<file path="src/rtl/qam_pkg.sv">
// Shared constants for the 16-QAM symbol mapper: symbol size, per-axis level codes,
// amplitude values and the output-register state encoding.
package qam_pkg;

  localparam int unsigned BITS_PER_SYM = 4;

  localparam logic [1:0] CODE_00 = 2'b00;
  localparam logic [1:0] CODE_01 = 2'b01;
  localparam logic [1:0] CODE_10 = 2'b10;
  localparam logic [1:0] CODE_11 = 2'b11;

  localparam int LVL_NEG3 = -3;
  localparam int LVL_NEG1 = -1;
  localparam int LVL_POS1 = 1;
  localparam int LVL_POS3 = 3;

  typedef enum logic {
    OUT_EMPTY = 1'b0,
    OUT_FULL  = 1'b1
  } out_state_t;

endpackage

</file>
<file path="src/rtl/qam_symbol_mapper_if.sv">
// Serial-bit input and valid/ready symbol output of the QAM symbol mapper.
// slave = mapper side, master = bit source / modulator side.
interface qam_symbol_mapper_if #(
  parameter int LEVEL_W = 4
);

  logic                      bit_in;
  logic                      bit_strobe;
  logic                      align;
  logic                      sym_ready;
  logic signed [LEVEL_W-1:0] i_level;
  logic signed [LEVEL_W-1:0] q_level;
  logic                      sym_valid;
  logic                      overrun;

  modport master (
    output bit_in, bit_strobe, align, sym_ready,
    input  i_level, q_level, sym_valid, overrun
  );

  modport slave (
    input  bit_in, bit_strobe, align, sym_ready,
    output i_level, q_level, sym_valid, overrun
  );

endinterface

</file>
<file path="src/rtl/qam_level_lut.sv">
// 2-bit per-axis code to signed amplitude level (-3/-1/+1/+3, sign-extended).
// QAM_GRAY_EN selects Gray (00/01/11/10) instead of natural binary ordering.
module qam_level_lut
  import qam_pkg::*;
#(
  parameter int LEVEL_W = 4
) (
  input  logic        [1:0]         code,
  output logic signed [LEVEL_W-1:0] level
);

  int w_lvl;

  always_comb begin
    w_lvl = LVL_NEG3;
`ifdef QAM_GRAY_EN
    case (code)
      CODE_00: w_lvl = LVL_NEG3;
      CODE_01: w_lvl = LVL_NEG1;
      CODE_11: w_lvl = LVL_POS1;
      default: w_lvl = LVL_POS3;
    endcase
`else
    case (code)
      CODE_00: w_lvl = LVL_NEG3;
      CODE_01: w_lvl = LVL_NEG1;
      CODE_10: w_lvl = LVL_POS1;
      default: w_lvl = LVL_POS3;
    endcase
`endif
    level = LEVEL_W'(w_lvl);
  end

endmodule

</file>
<file path="src/rtl/qam_symbol_mapper.sv">
// Serial bit deserializer, 16-QAM I/Q mapper and valid/ready output register
// with sticky overrun. Mapping order set by QAM_GRAY_EN (see qam_level_lut).
module qam_symbol_mapper
  import qam_pkg::*;
#(
  parameter int LEVEL_W = 4
) (
  input  logic               clock,
  input  logic               reset,
  qam_symbol_mapper_if.slave bus
);

  logic                      r_strobe_d;
  logic [1:0]                r_bit_cnt;
  logic [2:0]                r_sr;
  logic signed [LEVEL_W-1:0] r_i_level;
  logic signed [LEVEL_W-1:0] r_q_level;
  logic                      r_overrun;
  out_state_t                r_state;
  out_state_t                w_state_nxt;

  logic                      w_cap;
  logic                      w_sym_done;
  logic [3:0]                w_sym;
  logic signed [LEVEL_W-1:0] w_i_lvl;
  logic signed [LEVEL_W-1:0] w_q_lvl;
  logic                      w_load;
  logic                      w_set_ovr;

  assign w_cap      = bus.bit_strobe && !r_strobe_d;
  assign w_sym_done = w_cap && !bus.align && (r_bit_cnt == 2'(BITS_PER_SYM - 1));
  assign w_sym      = {r_sr, bus.bit_in};

  qam_level_lut #(.LEVEL_W(LEVEL_W)) u_lut_i (
    .code  (w_sym[3:2]),
    .level (w_i_lvl)
  );

  qam_level_lut #(.LEVEL_W(LEVEL_W)) u_lut_q (
    .code  (w_sym[1:0]),
    .level (w_q_lvl)
  );

  // Counter wraps 3->0 on its own, so completion needs no special-case reload
  always_ff @(posedge clock) begin
    if (reset) begin
      r_strobe_d <= 1'b0;
      r_bit_cnt  <= '0;
      r_sr       <= '0;
    end else begin
      r_strobe_d <= bus.bit_strobe;
      if (bus.align) begin
        r_bit_cnt <= '0;
        r_sr      <= '0;
      end else if (w_cap) begin
        r_bit_cnt <= r_bit_cnt + 2'd1;
        r_sr      <= {r_sr[1:0], bus.bit_in};
      end
    end
  end

  always_comb begin
    w_state_nxt = r_state;
    w_load      = 1'b0;
    w_set_ovr   = 1'b0;
    case (r_state)
      OUT_EMPTY: begin
        if (w_sym_done) begin
          w_load      = 1'b1;
          w_state_nxt = OUT_FULL;
        end
      end
      OUT_FULL: begin
        if (w_sym_done) begin
          if (bus.sym_ready) w_load = 1'b1;
          else               w_set_ovr = 1'b1;
        end else if (bus.sym_ready) begin
          w_state_nxt = OUT_EMPTY;
        end
      end
      default: w_state_nxt = OUT_EMPTY;
    endcase
  end

  always_ff @(posedge clock) begin
    if (reset) begin
      r_state   <= OUT_EMPTY;
      r_i_level <= '0;
      r_q_level <= '0;
      r_overrun <= 1'b0;
    end else begin
      r_state <= w_state_nxt;
      if (w_load) begin
        r_i_level <= w_i_lvl;
        r_q_level <= w_q_lvl;
      end
      if (w_set_ovr) r_overrun <= 1'b1;
    end
  end

  assign bus.sym_valid = (r_state == OUT_FULL);
  assign bus.i_level   = r_i_level;
  assign bus.q_level   = r_q_level;
  assign bus.overrun   = r_overrun;

endmodule

</file>
<file path="src/flat_wrapper.sv">
// flat-port wrapper written by rule: the top's interface ports become plain ports
module qam_symbol_mapper_flat import qam_pkg::*;
#(
  parameter int LEVEL_W = 4
)
  (clock, reset, bus_bit_in, bus_bit_strobe, bus_align, bus_sym_ready, bus_i_level, bus_q_level, bus_sym_valid, bus_overrun);
  qam_symbol_mapper_if #(.LEVEL_W(LEVEL_W)) bus_i ();
  input  logic clock;
  input  logic reset;
  input wire logic [$bits(bus_i.bit_in)-1:0] bus_bit_in;
  input wire logic [$bits(bus_i.bit_strobe)-1:0] bus_bit_strobe;
  input wire logic [$bits(bus_i.align)-1:0] bus_align;
  input wire logic [$bits(bus_i.sym_ready)-1:0] bus_sym_ready;
  output wire logic [$bits(bus_i.i_level)-1:0] bus_i_level;
  output wire logic [$bits(bus_i.q_level)-1:0] bus_q_level;
  output wire logic [$bits(bus_i.sym_valid)-1:0] bus_sym_valid;
  output wire logic [$bits(bus_i.overrun)-1:0] bus_overrun;
  assign bus_i.bit_in = bus_bit_in;
  assign bus_i.bit_strobe = bus_bit_strobe;
  assign bus_i.align = bus_align;
  assign bus_i.sym_ready = bus_sym_ready;
  assign bus_i_level = bus_i.i_level;
  assign bus_q_level = bus_i.q_level;
  assign bus_sym_valid = bus_i.sym_valid;
  assign bus_overrun = bus_i.overrun;
  qam_symbol_mapper #(.LEVEL_W(LEVEL_W)) u_core (.clock(clock), .reset(reset), .bus(bus_i));
endmodule
</file>
<file path="config.mk">
export PLATFORM = ihp-sg13g2
export DESIGN_NAME = qam_symbol_mapper_flat
export DESIGN_NICKNAME = d
export VERILOG_FILES = /design/src/rtl/qam_pkg.sv /design/src/rtl/qam_symbol_mapper_if.sv /design/src/rtl/qam_level_lut.sv /design/src/rtl/qam_symbol_mapper.sv /design/src/flat_wrapper.sv
export SDC_FILE = /design/constraint.sdc
export NUM_CORES = 1
export LEC_CHECK = 0
export BUFFER_PORTS_ARGS = -buffer_cell sg13g2_buf_4
export CORE_AREA = 18 18 81 84
export DETAILED_ROUTE_END_ITERATION = 10
export DIE_AREA = 0 0 99 102
export HOLD_SLACK_MARGIN = 0.02
export MAX_ROUTING_LAYER = Metal4
export PLACE_DENSITY_LB_ADDON = 0.25
export SETUP_SLACK_MARGIN = 0.5
export SYNTH_ARGS = -nofsm -noshare
export SYNTH_HDL_FRONTEND = slang
export SYNTH_SLANG_ARGS = --single-unit
</file>
<file path="constraint.sdc">
create_clock -name clock -period 2.1 [get_ports clock]
set_input_delay 0.105 -clock clock [delete_from_list [all_inputs] [get_ports clock]]
set_output_delay 0.105 -clock clock [all_outputs]
set_load 0.05 [all_outputs]
</file>
==> results of run 1 <==
-- cells in the mapped netlist (all sizes together) --
| cell type | number | area [µm²] |
|---|---|---|
| a21oi | 3 | 27.2 |
| and2 | 5 | 45.4 |
| and4 | 1 | 14.5 |
| buf | 5 | 43.5 |
| dfrbpq | 13 | 637 |
| inv | 3 | 16.3 |
| mux2 | 7 | 132 |
| nand2b | 2 | 18.1 |
| nand3b | 1 | 12.7 |
| nand4 | 1 | 10.9 |
| nor2 | 3 | 21.8 |
| nor2b | 9 | 85.3 |
| or4 | 1 | 14.5 |
| tiehi | 1 | 7.26 |
| xnor2 | 1 | 14.5 |
| xor2 | 1 | 14.5 |
-- sequential cells by signal, indices dropped and copies added (netlist names) --
name / count
u_core.r_strobe_d: 1
u_core.r_bit_cnt: 2
u_core.bus.overrun: 1
u_core.bus.sym_valid: 1
u_core.r_sr: 3
u_core.bus.q_level: 3
u_core.bus.i_level: 2
-- critical path, stage by stage (launching register included) --
cell      delay (ps)
dfrbpq_1         220
nor2b_1          160
and4_1           260
mux2_1           190
-- power groups by stage --
stage	clock network [mW]	logic, mW	registers (mW)
5_1_grt	0.0939	0.0233	0.334
3_5_place_dp	0	0.0209	0.343
4_1_cts	0.0867	0.0211	0.335
3_3_place_gp	0	0.0209	0.343
6_report	0.0820	0.0210	0.335
2_1_floorplan	0	0.0130	0.343
-- through the flow --
step | util (%) | instance area, µm² | power [mW] | hold WS (ps) | cells
6_report | 35.3 | 1420 | 0.438 | 81.4 | 84
5_1_grt | 35.3 | 1420 | 0.452 | 61.1 | 84
3_5_place_dp | 34.5 | 1380 | 0.364 | 274 | 80
2_1_floorplan | - | 1200 | 0.356 | 195 | 69
3_3_place_gp | 34.5 | 1380 | 0.364 | 273 | 80
4_1_cts | 35.3 | 1420 | 0.443 | 71.7 | 84
-- cells by family after synthesis --
| logic type | count (synthesis) | synth area share, % |
|---|---|---|
| compound gates | 3 | 2.44 |
| xor+xnor | 2 | 2.60 |
| buf+inv | 8 | 5.37 |
| flops | 13 | 57.1 |
| mux | 7 | 11.9 |
| other cells | 1 | 0.650 |
| simple gates | 23 | 20.0 |
-- layer usage --
metal   share of wire, %  track usage (%)
Metal2                62             7.29
Metal3                38             3.34
Metal4                 0                0
Metal5                 0                -
-- area by class of cell --
type | instances | area [µm²] | share of cell area [%]
Clock inverter | 1 | 5.44 | 0.384
Multi-Input combinational cell | 35 | 412 | 29.1
Clock buffer | 3 | 27.2 | 1.92
Tie cell | 13 | 94.3 | 6.66
Inverter | 3 | 16.3 | 1.15
Sequential cell | 13 | 637 | 44.9
Timing Repair Buffer | 16 | 225 | 15.9
-- path summary, 6_finish.rpt --
check / from / to / slack, ps / depth (start not counted)
worst max register to register: u_core.r_bit_cnt[1] / u_core.bus.q_level[2] / 1160 / 3
worst max-delay path: u_core.r_bit_cnt[1] / u_core.bus.q_level[2] / 1160 / 3
worst min-delay path: bus_bit_strobe / u_core.r_strobe_d / 80 / 2
worst min register to register: u_core.bus.overrun / u_core.bus.overrun / 310 / 2
==> flow_metrics.env, run 1 <==
export IMPL_drv_fanout=0
export IMPL_drv_cap=0
export IMPL_hp_class="in -> reg"
export IMPL_num_vias=396
export IMPL_dr_wl_metal4_um=0
export IMPL_syn_area_per_cell_um2=19.6
export IMPL_synth_warnings=1
export IMPL_grt_pass1_wl_mm=2.69
export IMPL_rsz0062_at_grt="false"
export IMPL_grt_max_degree=9
export IMPL_ios=16
export IMPL_power_leakage_nw=166
export IMPL_setup_viol=0
export IMPL_drive_above_1_share_pct=26.2
export IMPL_synthDistinctLibCells=19
export IMPL_grt_use_total_pct=3.53
export IMPL_die_area_mm2=0.0101
export IMPL_drc_errors=0
export IMPL_crit_type="reg -> reg"
export IMPL_root_buffer="buf_2"
export IMPL_layout_common_cells="buf_4, dfrbpq_1, tiehi"
export IMPL_skew_ps=0.463
export IMPL_power_share_clock_pct=18.7
export IMPL_netlist_area_mm2=0.00112
export IMPL_post_place_ws_ps=1180
export IMPL_insertion_delay_ps=170
export IMPL_cp_arrival_ps=1000
export IMPL_grt_pass1_vias=449
export IMPL_synth_seq_cells=13
export IMPL_combPwrFrac_pct=4.8
export IMPL_p_seq_share_pct=76.5
export IMPL_cp_max_fo=4
export IMPL_ir_drop_uv=1420
export IMPL_fp_dieH_um=102
export IMPL_p_sw_share_pct=14.3
export IMPL_dpl_hpwl_mm=1.30
export IMPL_wl_metal3_um=622
export IMPL_routed_via_density=4.71
export IMPL_wl_per_cell_um=19.6
export IMPL_clkTransAtPathRegs_ps=70
export IMPL_fp_dieW_um=99
export IMPL_fin_crit_sh_pct=44.5
export IMPL_grt_overflow_total=0
export IMPL_h_tree_depth=1
export IMPL_drt_pass1_iterations=2
export IMPL_syn_inst=57
export IMPL_core_mm2=0.00401
export IMPL_slew_viol_final=0
export IMPL_internal_power_mw=0.376
export IMPL_cts_hold_buf=0
export IMPL_start_util_pct=27.8
export IMPL_tightest_slew_ps=189
export IMPL_cts_sinks=13
export IMPL_taps=0
export IMPL_hold_viol_final=0
export IMPL_fillers=276
export IMPL_relSlewSlack_pct=92.5
export IMPL_period_minus_slack_ps=935
export IMPL_final_common_cell="buf_4"
export IMPL_cts_inserted_buffers=3
export IMPL_power_density_mw_per_mm2=309
export IMPL_diodes=0
export IMPL_portBuffers=15
export IMPL_gp_congestion=0.533
export IMPL_status="finished, final reports clean"
export IMPL_endpoint_kind="flip-flop"
export IMPL_setup_worst_path_start_class="flip-flop"
export IMPL_drt_total_wl_mm=1.65
export IMPL_p_sw_mw=0.0626
export IMPL_row_count=17
export IMPL_drt_initial_drc_count=11
export IMPL_wl_metal2_mm=1.02
export IMPL_timing_fmax_mhz=1070
export IMPL_final_setup_worst_slack_ps=1160
export IMPL_cts_tree="built"
export IMPL_final_antenna_net_count=0
export IMPL_synthToLayoutAreaGrowth_pct=27.0
export IMPL_synth_seq_area_share_pct=57.1
export IMPL_critPathRequiredTime_ps=2170
export IMPL_clockBufferDepth=2
export IMPL_cts_resized=0
export IMPL_antenna_found_initial=0
export IMPL_cts_setup_buffers=0
export IMPL_final_net_count=91
export IMPL_fin_setup_tns_ps=0
No activity file was read; power rests on OpenSTA's default activity.
==> run 2: changes to the inputs <==
==> constraint.sdc (replaced) <==
create_clock -name clock -period 0.85 [get_ports clock]
set_input_delay 0.0425 -clock clock [delete_from_list [all_inputs] [get_ports clock]]
set_output_delay 0.0425 -clock clock [all_outputs]
set_load 0.05 [all_outputs]
==> flow_metrics.env, run 2 (synthesis gave the netlist of run 1 again) <==
export IMPL_fin_setup_tns_ps=0
export IMPL_fp_dieH_um=102
export IMPL_tightest_slew_ps=182
export IMPL_grt_pass1_wl_mm=2.86
export IMPL_final_common_cell="tiehi"
export IMPL_hold_viol_final=0
export IMPL_root_buffer="buf_2"
export IMPL_taps=0
export IMPL_r2r_worst_path_cells=3
export IMPL_h_tree_depth=1
export IMPL_fp_dieW_um=99
export IMPL_r2r_end="u_core.bus.q_level[2]"
export IMPL_grt_max_degree=9
export IMPL_utilization_pct=39.6
export IMPL_relSlewSlack_pct=92.7
export IMPL_cts_inserted_buffers=3
export IMPL_start_util_pct=27.8
export IMPL_drv_fanout=0
export IMPL_drc_errors=0
export IMPL_power_density_mw_per_mm2=686
export IMPL_slew_viol_final=0
export IMPL_post_place_ws_ps=25.9
export IMPL_dpl_hpwl_mm=1.41
export IMPL_cp_arrival_ps=850
export IMPL_period_minus_slack_ps=786
export IMPL_grt_use_total_pct=3.70
export IMPL_min_to="u_core.r_strobe_d"
export IMPL_cts_tree="built"
export IMPL_drive_above_1_share_pct=37.6
export IMPL_wl_per_cell_um=18.7
export IMPL_grt_overflow_total=0
export IMPL_rr_startpoint="u_core.r_bit_cnt[1]"
export IMPL_clkTransAtPathRegs_ps=80
export IMPL_drt_pass1_iterations=2
export IMPL_clockBufferDepth=2
export IMPL_ir_drop_uv=3930
export IMPL_routed_via_density=4.66
export IMPL_skew_ps=5.30
export IMPL_power_leakage_nw=161
export IMPL_fin_crit_sh_pct=92.4
export IMPL_num_vias=433
export IMPL_crit_type="reg -> reg"
export IMPL_setup_viol=0
export IMPL_endpoint_kind="flip-flop"
export IMPL_synthToLayoutAreaGrowth_pct=42.4
export IMPL_setup_worst_path_start_class="flip-flop"
export IMPL_antenna_found_initial=0
export IMPL_cts_sinks=13
export IMPL_r2r_setup_slack_ps=60
export IMPL_grt_pass1_vias=479
export IMPL_final_setup_worst_slack_ps=64.2
export IMPL_die_area_mm2=0.0101
export IMPL_diodes=0
export IMPL_drv_cap=0
export IMPL_row_count=17
export IMPL_status="finished, final reports clean"
export IMPL_insertion_delay_ps=170
export IMPL_timing_fmax_mhz=1270
export IMPL_rsz0062_at_grt="true"
export IMPL_layout_common_cells="tiehi, buf_4, buf_8"
export IMPL_hp_class="in -> reg"
export IMPL_core_mm2=0.00401
export IMPL_drt_initial_drc_count=37
export IMPL_final_antenna_net_count=0
export IMPL_portBuffers=15
export IMPL_final_net_count=100
export IMPL_cp_max_fo=4
export IMPL_critPathRequiredTime_ps=910
export IMPL_drt_total_wl_mm=1.74
export IMPL_design_area_mm2=0.00159
export IMPL_placed_area_mm2=0.00143
export IMPL_gp_congestion=0.533
export IMPL_hp_start="reset"
export IMPL_ios=16
export IMPL_whs_path_depth=2
==> run 2: power breakdown <==
| group | total [mW] | internal (mW) | switching, mW |
|---|---|---|---|
| combinational | 0.0598 | 0.0330 | 0.0268 |
| sequential | 0.830 | 0.827 | 0.00322 |
| clock | 0.201 | 0.0747 | 0.126 |
| total | 1.09 | 0.935 | 0.156 |
==> run 2: how the worst max path moves through the flow <==
stage,startpoint,endpoint,slack (ps),cells past startpoint
floorplan,u_core.bus.sym_valid,u_core.bus.i_level[2],30,4
global placement,u_core.r_bit_cnt[1],u_core.bus.q_level[1],30,3
detailed placement,u_core.r_bit_cnt[1],u_core.bus.q_level[1],30,3
CTS,u_core.r_bit_cnt[1],u_core.bus.q_level[1],60,3
global route,u_core.bus.sym_valid,u_core.bus.q_level[1],20,3
finish,u_core.r_bit_cnt[1],u_core.bus.q_level[2],60,3
==> run 2: worst max-delay path: stages, from the launching register on <==
cell	delay (ps)
dfrbpq_2	210
nor2b_2	100
and4_2	200
mux2_1	170
==> run 2: routing by layer <==
layer / share of wire [%] / track usage, % / routed length, µm
Metal5: 0 / - / 0
Metal4: 0 / 0 / 0
Metal3: 41 / 3.90 / 706
Metal2: 59 / 7.15 / 1030
==> run 2: final cells by class <==
cell class | instances | area, µm²
flip-flops and latches | 13 | 650
fillers | 264 | 2420
tie cells | 13 | 94.3
inverters | 3 | 16.3
clock buffers | 3 | 27.2
multi-input cells | 35 | 423
clock inverters | 1 | 5.44
repair buffers | 25 | 374
==> run 2: metrics by stage <==
stage / power (mW) / hold slack, ps / cells
final: 1.09 / 4.98 / 93
after global routing: 1.13 / -6.61 / 93
after CTS: 1.10 / -1.43 / 93
after detailed placement: 0.905 / 198 / 85
after global placement: 0.904 / 198 / 85
after floorplan: 0.880 / 133 / 69
==> run 2: repair_timing <==
item / CTS / global route
pin swaps: 3 / 0
hold endpoints to repair: 2 / 2
resized for setup: 12 / 4
setup buffers: 4 / 0
endpoints found under the setup margin: 22 / 22
==> run 3: changes to the inputs <==
--- a/config.mk
+++ b/config.mk
@@ -5,6 +5,7 @@
 export SDC_FILE = /design/constraint.sdc
 export NUM_CORES = 1
 export LEC_CHECK = 0
+export ABC_AREA = 1
 export BUFFER_PORTS_ARGS = -buffer_cell sg13g2_buf_4
 export CORE_AREA = 18 18 81 84
 export DETAILED_ROUTE_END_ITERATION = 10
==> flow_metrics.env, run 3 <==
export IMPL_synth_largest_area_cell="dfrbpq_1"
export IMPL_ios=16
export IMPL_clockBufferDepth=2
export IMPL_core_mm2=0.00401
export IMPL_wl_metal3_um=753
export IMPL_slew_viol_final=0
export IMPL_fin_hold_ws_ps=3.84
export IMPL_utilization_pct=41.0
export IMPL_drive_above_1_share_pct=38.5
export IMPL_syn_inst=64
export IMPL_start_util_pct=26.7
export IMPL_layout_common_cells="buf_1, tiehi, buf_8"
export IMPL_fp_dieH_um=102
export IMPL_antenna_found_initial=0
export IMPL_critPathRequiredTime_ps=920
export IMPL_root_buffer="buf_2"
export IMPL_drv_fanout=0
export IMPL_synth_top_area_share_pct=59.5
export IMPL_grt_max_degree=8
export IMPL_period_minus_slack_ps=849
export IMPL_taps=0
export IMPL_endpoint_kind="flip-flop"
export IMPL_h_tree_depth=1
export IMPL_skew_ps=8.37
export IMPL_timing_fmax_mhz=1180
export IMPL_grt_pass1_wl_mm=3.17
export IMPL_fin_crit_sh_pct=99.9
export IMPL_cp_startpoint="u_core.r_strobe_d"
export IMPL_post_place_ws_ps=12.7
export IMPL_final_net_count=116
export IMPL_rsz0062_at_grt="true"
export IMPL_synth_seq_area_share_pct=59.5
export IMPL_drv_cap=0
export IMPL_fin_setup_tns_ps=0
export IMPL_routed_via_density=4.43
export IMPL_power_density_mw_per_mm2=668
export IMPL_final_setup_worst_slack_ps=0.942
export IMPL_insertion_delay_ps=180
export IMPL_cts_sinks=13
export IMPL_synthFlopType="dfrbpq_1"
export IMPL_grt_pass1_vias=516
export IMPL_crit_type="reg -> reg"
export IMPL_cp_arrival_ps=920
export IMPL_final_antenna_net_count=0
export IMPL_fp_dieW_um=99
export IMPL_die_area_mm2=0.0101
export IMPL_synth_warnings=1
export IMPL_status="finished, final reports clean"
export IMPL_drc_errors=0
export IMPL_synth_seq_cells=13
export IMPL_hp_class="in -> reg"
export IMPL_relSlewSlack_pct=92.0
export IMPL_power_leakage_nw=157
export IMPL_r2r_worst_path_cells=7
export IMPL_fillers=264
export IMPL_dr_wl_metal4_um=10
export IMPL_whs_path_depth=2
export IMPL_yosysMostFrequentCell="dfrbpq_1"
export IMPL_grt_overflow_total=0
export IMPL_cp_max_fo=4
export IMPL_r2r_setup_slack_ps=0.9
export IMPL_r2r_end="u_core.bus.q_level[1]"
export IMPL_final_common_cell="buf_1"
export IMPL_syn_area_per_cell_um2=16.7
export IMPL_wl_metal2_mm=1.16
export IMPL_hp_start="reset"
export IMPL_diodes=0
export IMPL_setup_viol=0
export IMPL_setup_worst_path_start_class="flip-flop"
export IMPL_ys_top_cells_by_count="dfrbpq_1, a21oi_1, inv_1"
export IMPL_gp_congestion=0.557
export IMPL_cts_inserted_buffers=3
export IMPL_grt_use_total_pct=4.15
export IMPL_rr_startpoint="u_core.r_strobe_d"
export IMPL_drt_pass1_iterations=3
export IMPL_register_area_um2=651
export IMPL_drt_total_wl_mm=1.92
export IMPL_ir_drop_uv=3300
export IMPL_clkTransAtPathRegs_ps=80
export IMPL_cts_tree="built"
export IMPL_wl_per_cell_um=17.6
export IMPL_min_to="u_core.bus.q_level[0]"
export IMPL_hold_viol_final=0
export IMPL_num_vias=483
export IMPL_multiInputGateArea_um2=372
export IMPL_yosys_top_cells_area="dfrbpq_1, nor2b_2, a21oi_1"
export IMPL_drt_initial_drc_count=55
export IMPL_synthDistinctLibCells=14
export IMPL_netlist_area_mm2=0.00107
export IMPL_dr_max_layer_used="Metal4"
export IMPL_dpl_hpwl_mm=1.38
export IMPL_row_count=17
export IMPL_tightest_slew_ps=200
export IMPL_portBuffers=15
export IMPL_synthToLayoutAreaGrowth_pct=53.6
-- run 3: cell count changes after synthesis, moves of 5 or more --
cell     before  now
nor2b_1       8    1
and2_1        5    0
nand2_1       0    5
nand3_1       0    5
o21ai_1       0    5
-- run 3: how the worst max path moves through the flow --
stage               slack [ps]  depth (start not counted)                     to
floorplan                   80                          6  u_core.bus.i_level[1]
global placement            40                          5  u_core.bus.i_level[1]
detailed placement          10                          5  u_core.bus.q_level[2]
CTS                         20                          7  u_core.bus.q_level[1]
global route               -60                          6  u_core.bus.q_level[2]
finish                     0.9                          7  u_core.bus.q_level[1]
-- run 3: stage by stage --
step                std cells  instance area [µm²]  total power, mW
CTS                       107                 1610             1.11
floorplan                  76                 1220            0.879
global route              109                 1640             1.14
finish                    109                 1640             1.10
detailed placement         89                 1370            0.900
global placement           89                 1370            0.899
-- run 3: final cells by class --
| cell class | instances | share of cell area (%) |
|---|---|---|
| Inverter | 8 | 3.42 |
| Timing Repair Buffer | 32 | 26.6 |
| Tie cell | 13 | 5.74 |
| Multi-Input combinational cell | 39 | 22.6 |
| Sequential cell | 13 | 39.6 |
| Clock inverter | 1 | 0.331 |
| Clock buffer | 3 | 1.66 |
-- run 3: critical path: stages, from the launching register on --
cell,delay (ps)
dfrbpq_2,210
inv_4,20
nand3_1,120
nor2b_2,110
buf_2,110
nand3_1,70
nand2_1,60
nor2b_2,30
-- run 3: power breakdown --
part | total, mW | switching (mW) | internal, mW
Combinational | 0.0590 | 0.0319 | 0.0271
Clock | 0.203 | 0.128 | 0.0747
Sequential | 0.836 | 0.00417 | 0.831
Total | 1.10 | 0.164 | 0.933
-- run 3: repair_timing --
action / in CTS / in global routing
setup buffers: 14 / 2
endpoints found under the hold margin: 4 / 4
endpoints found under the setup margin: 22 / 22
resized for setup: 16 / 5
pin swaps: 4 / 1
-- run 3: kinds of logic (layout without fill, tap and decap cells) --
kind of cell / count (synthesis) / count (layout) / share of synthesized area [%]
and+or+nand+nor: 27 / 27 / 23.1
other: 1 / 13 / 0.678
buffers and inverters: 11 / 44 / 6.61
DFF: 13 / 13 / 59.5
AOI/OAI and AO/OA: 12 / 12 / 10.2
-- run 3: layer usage --
layer	up-vias	track usage, %
Metal5	-	-
Metal4	0	0
Metal3	4	4.05
Metal2	192	8.42
Metal1	287	-
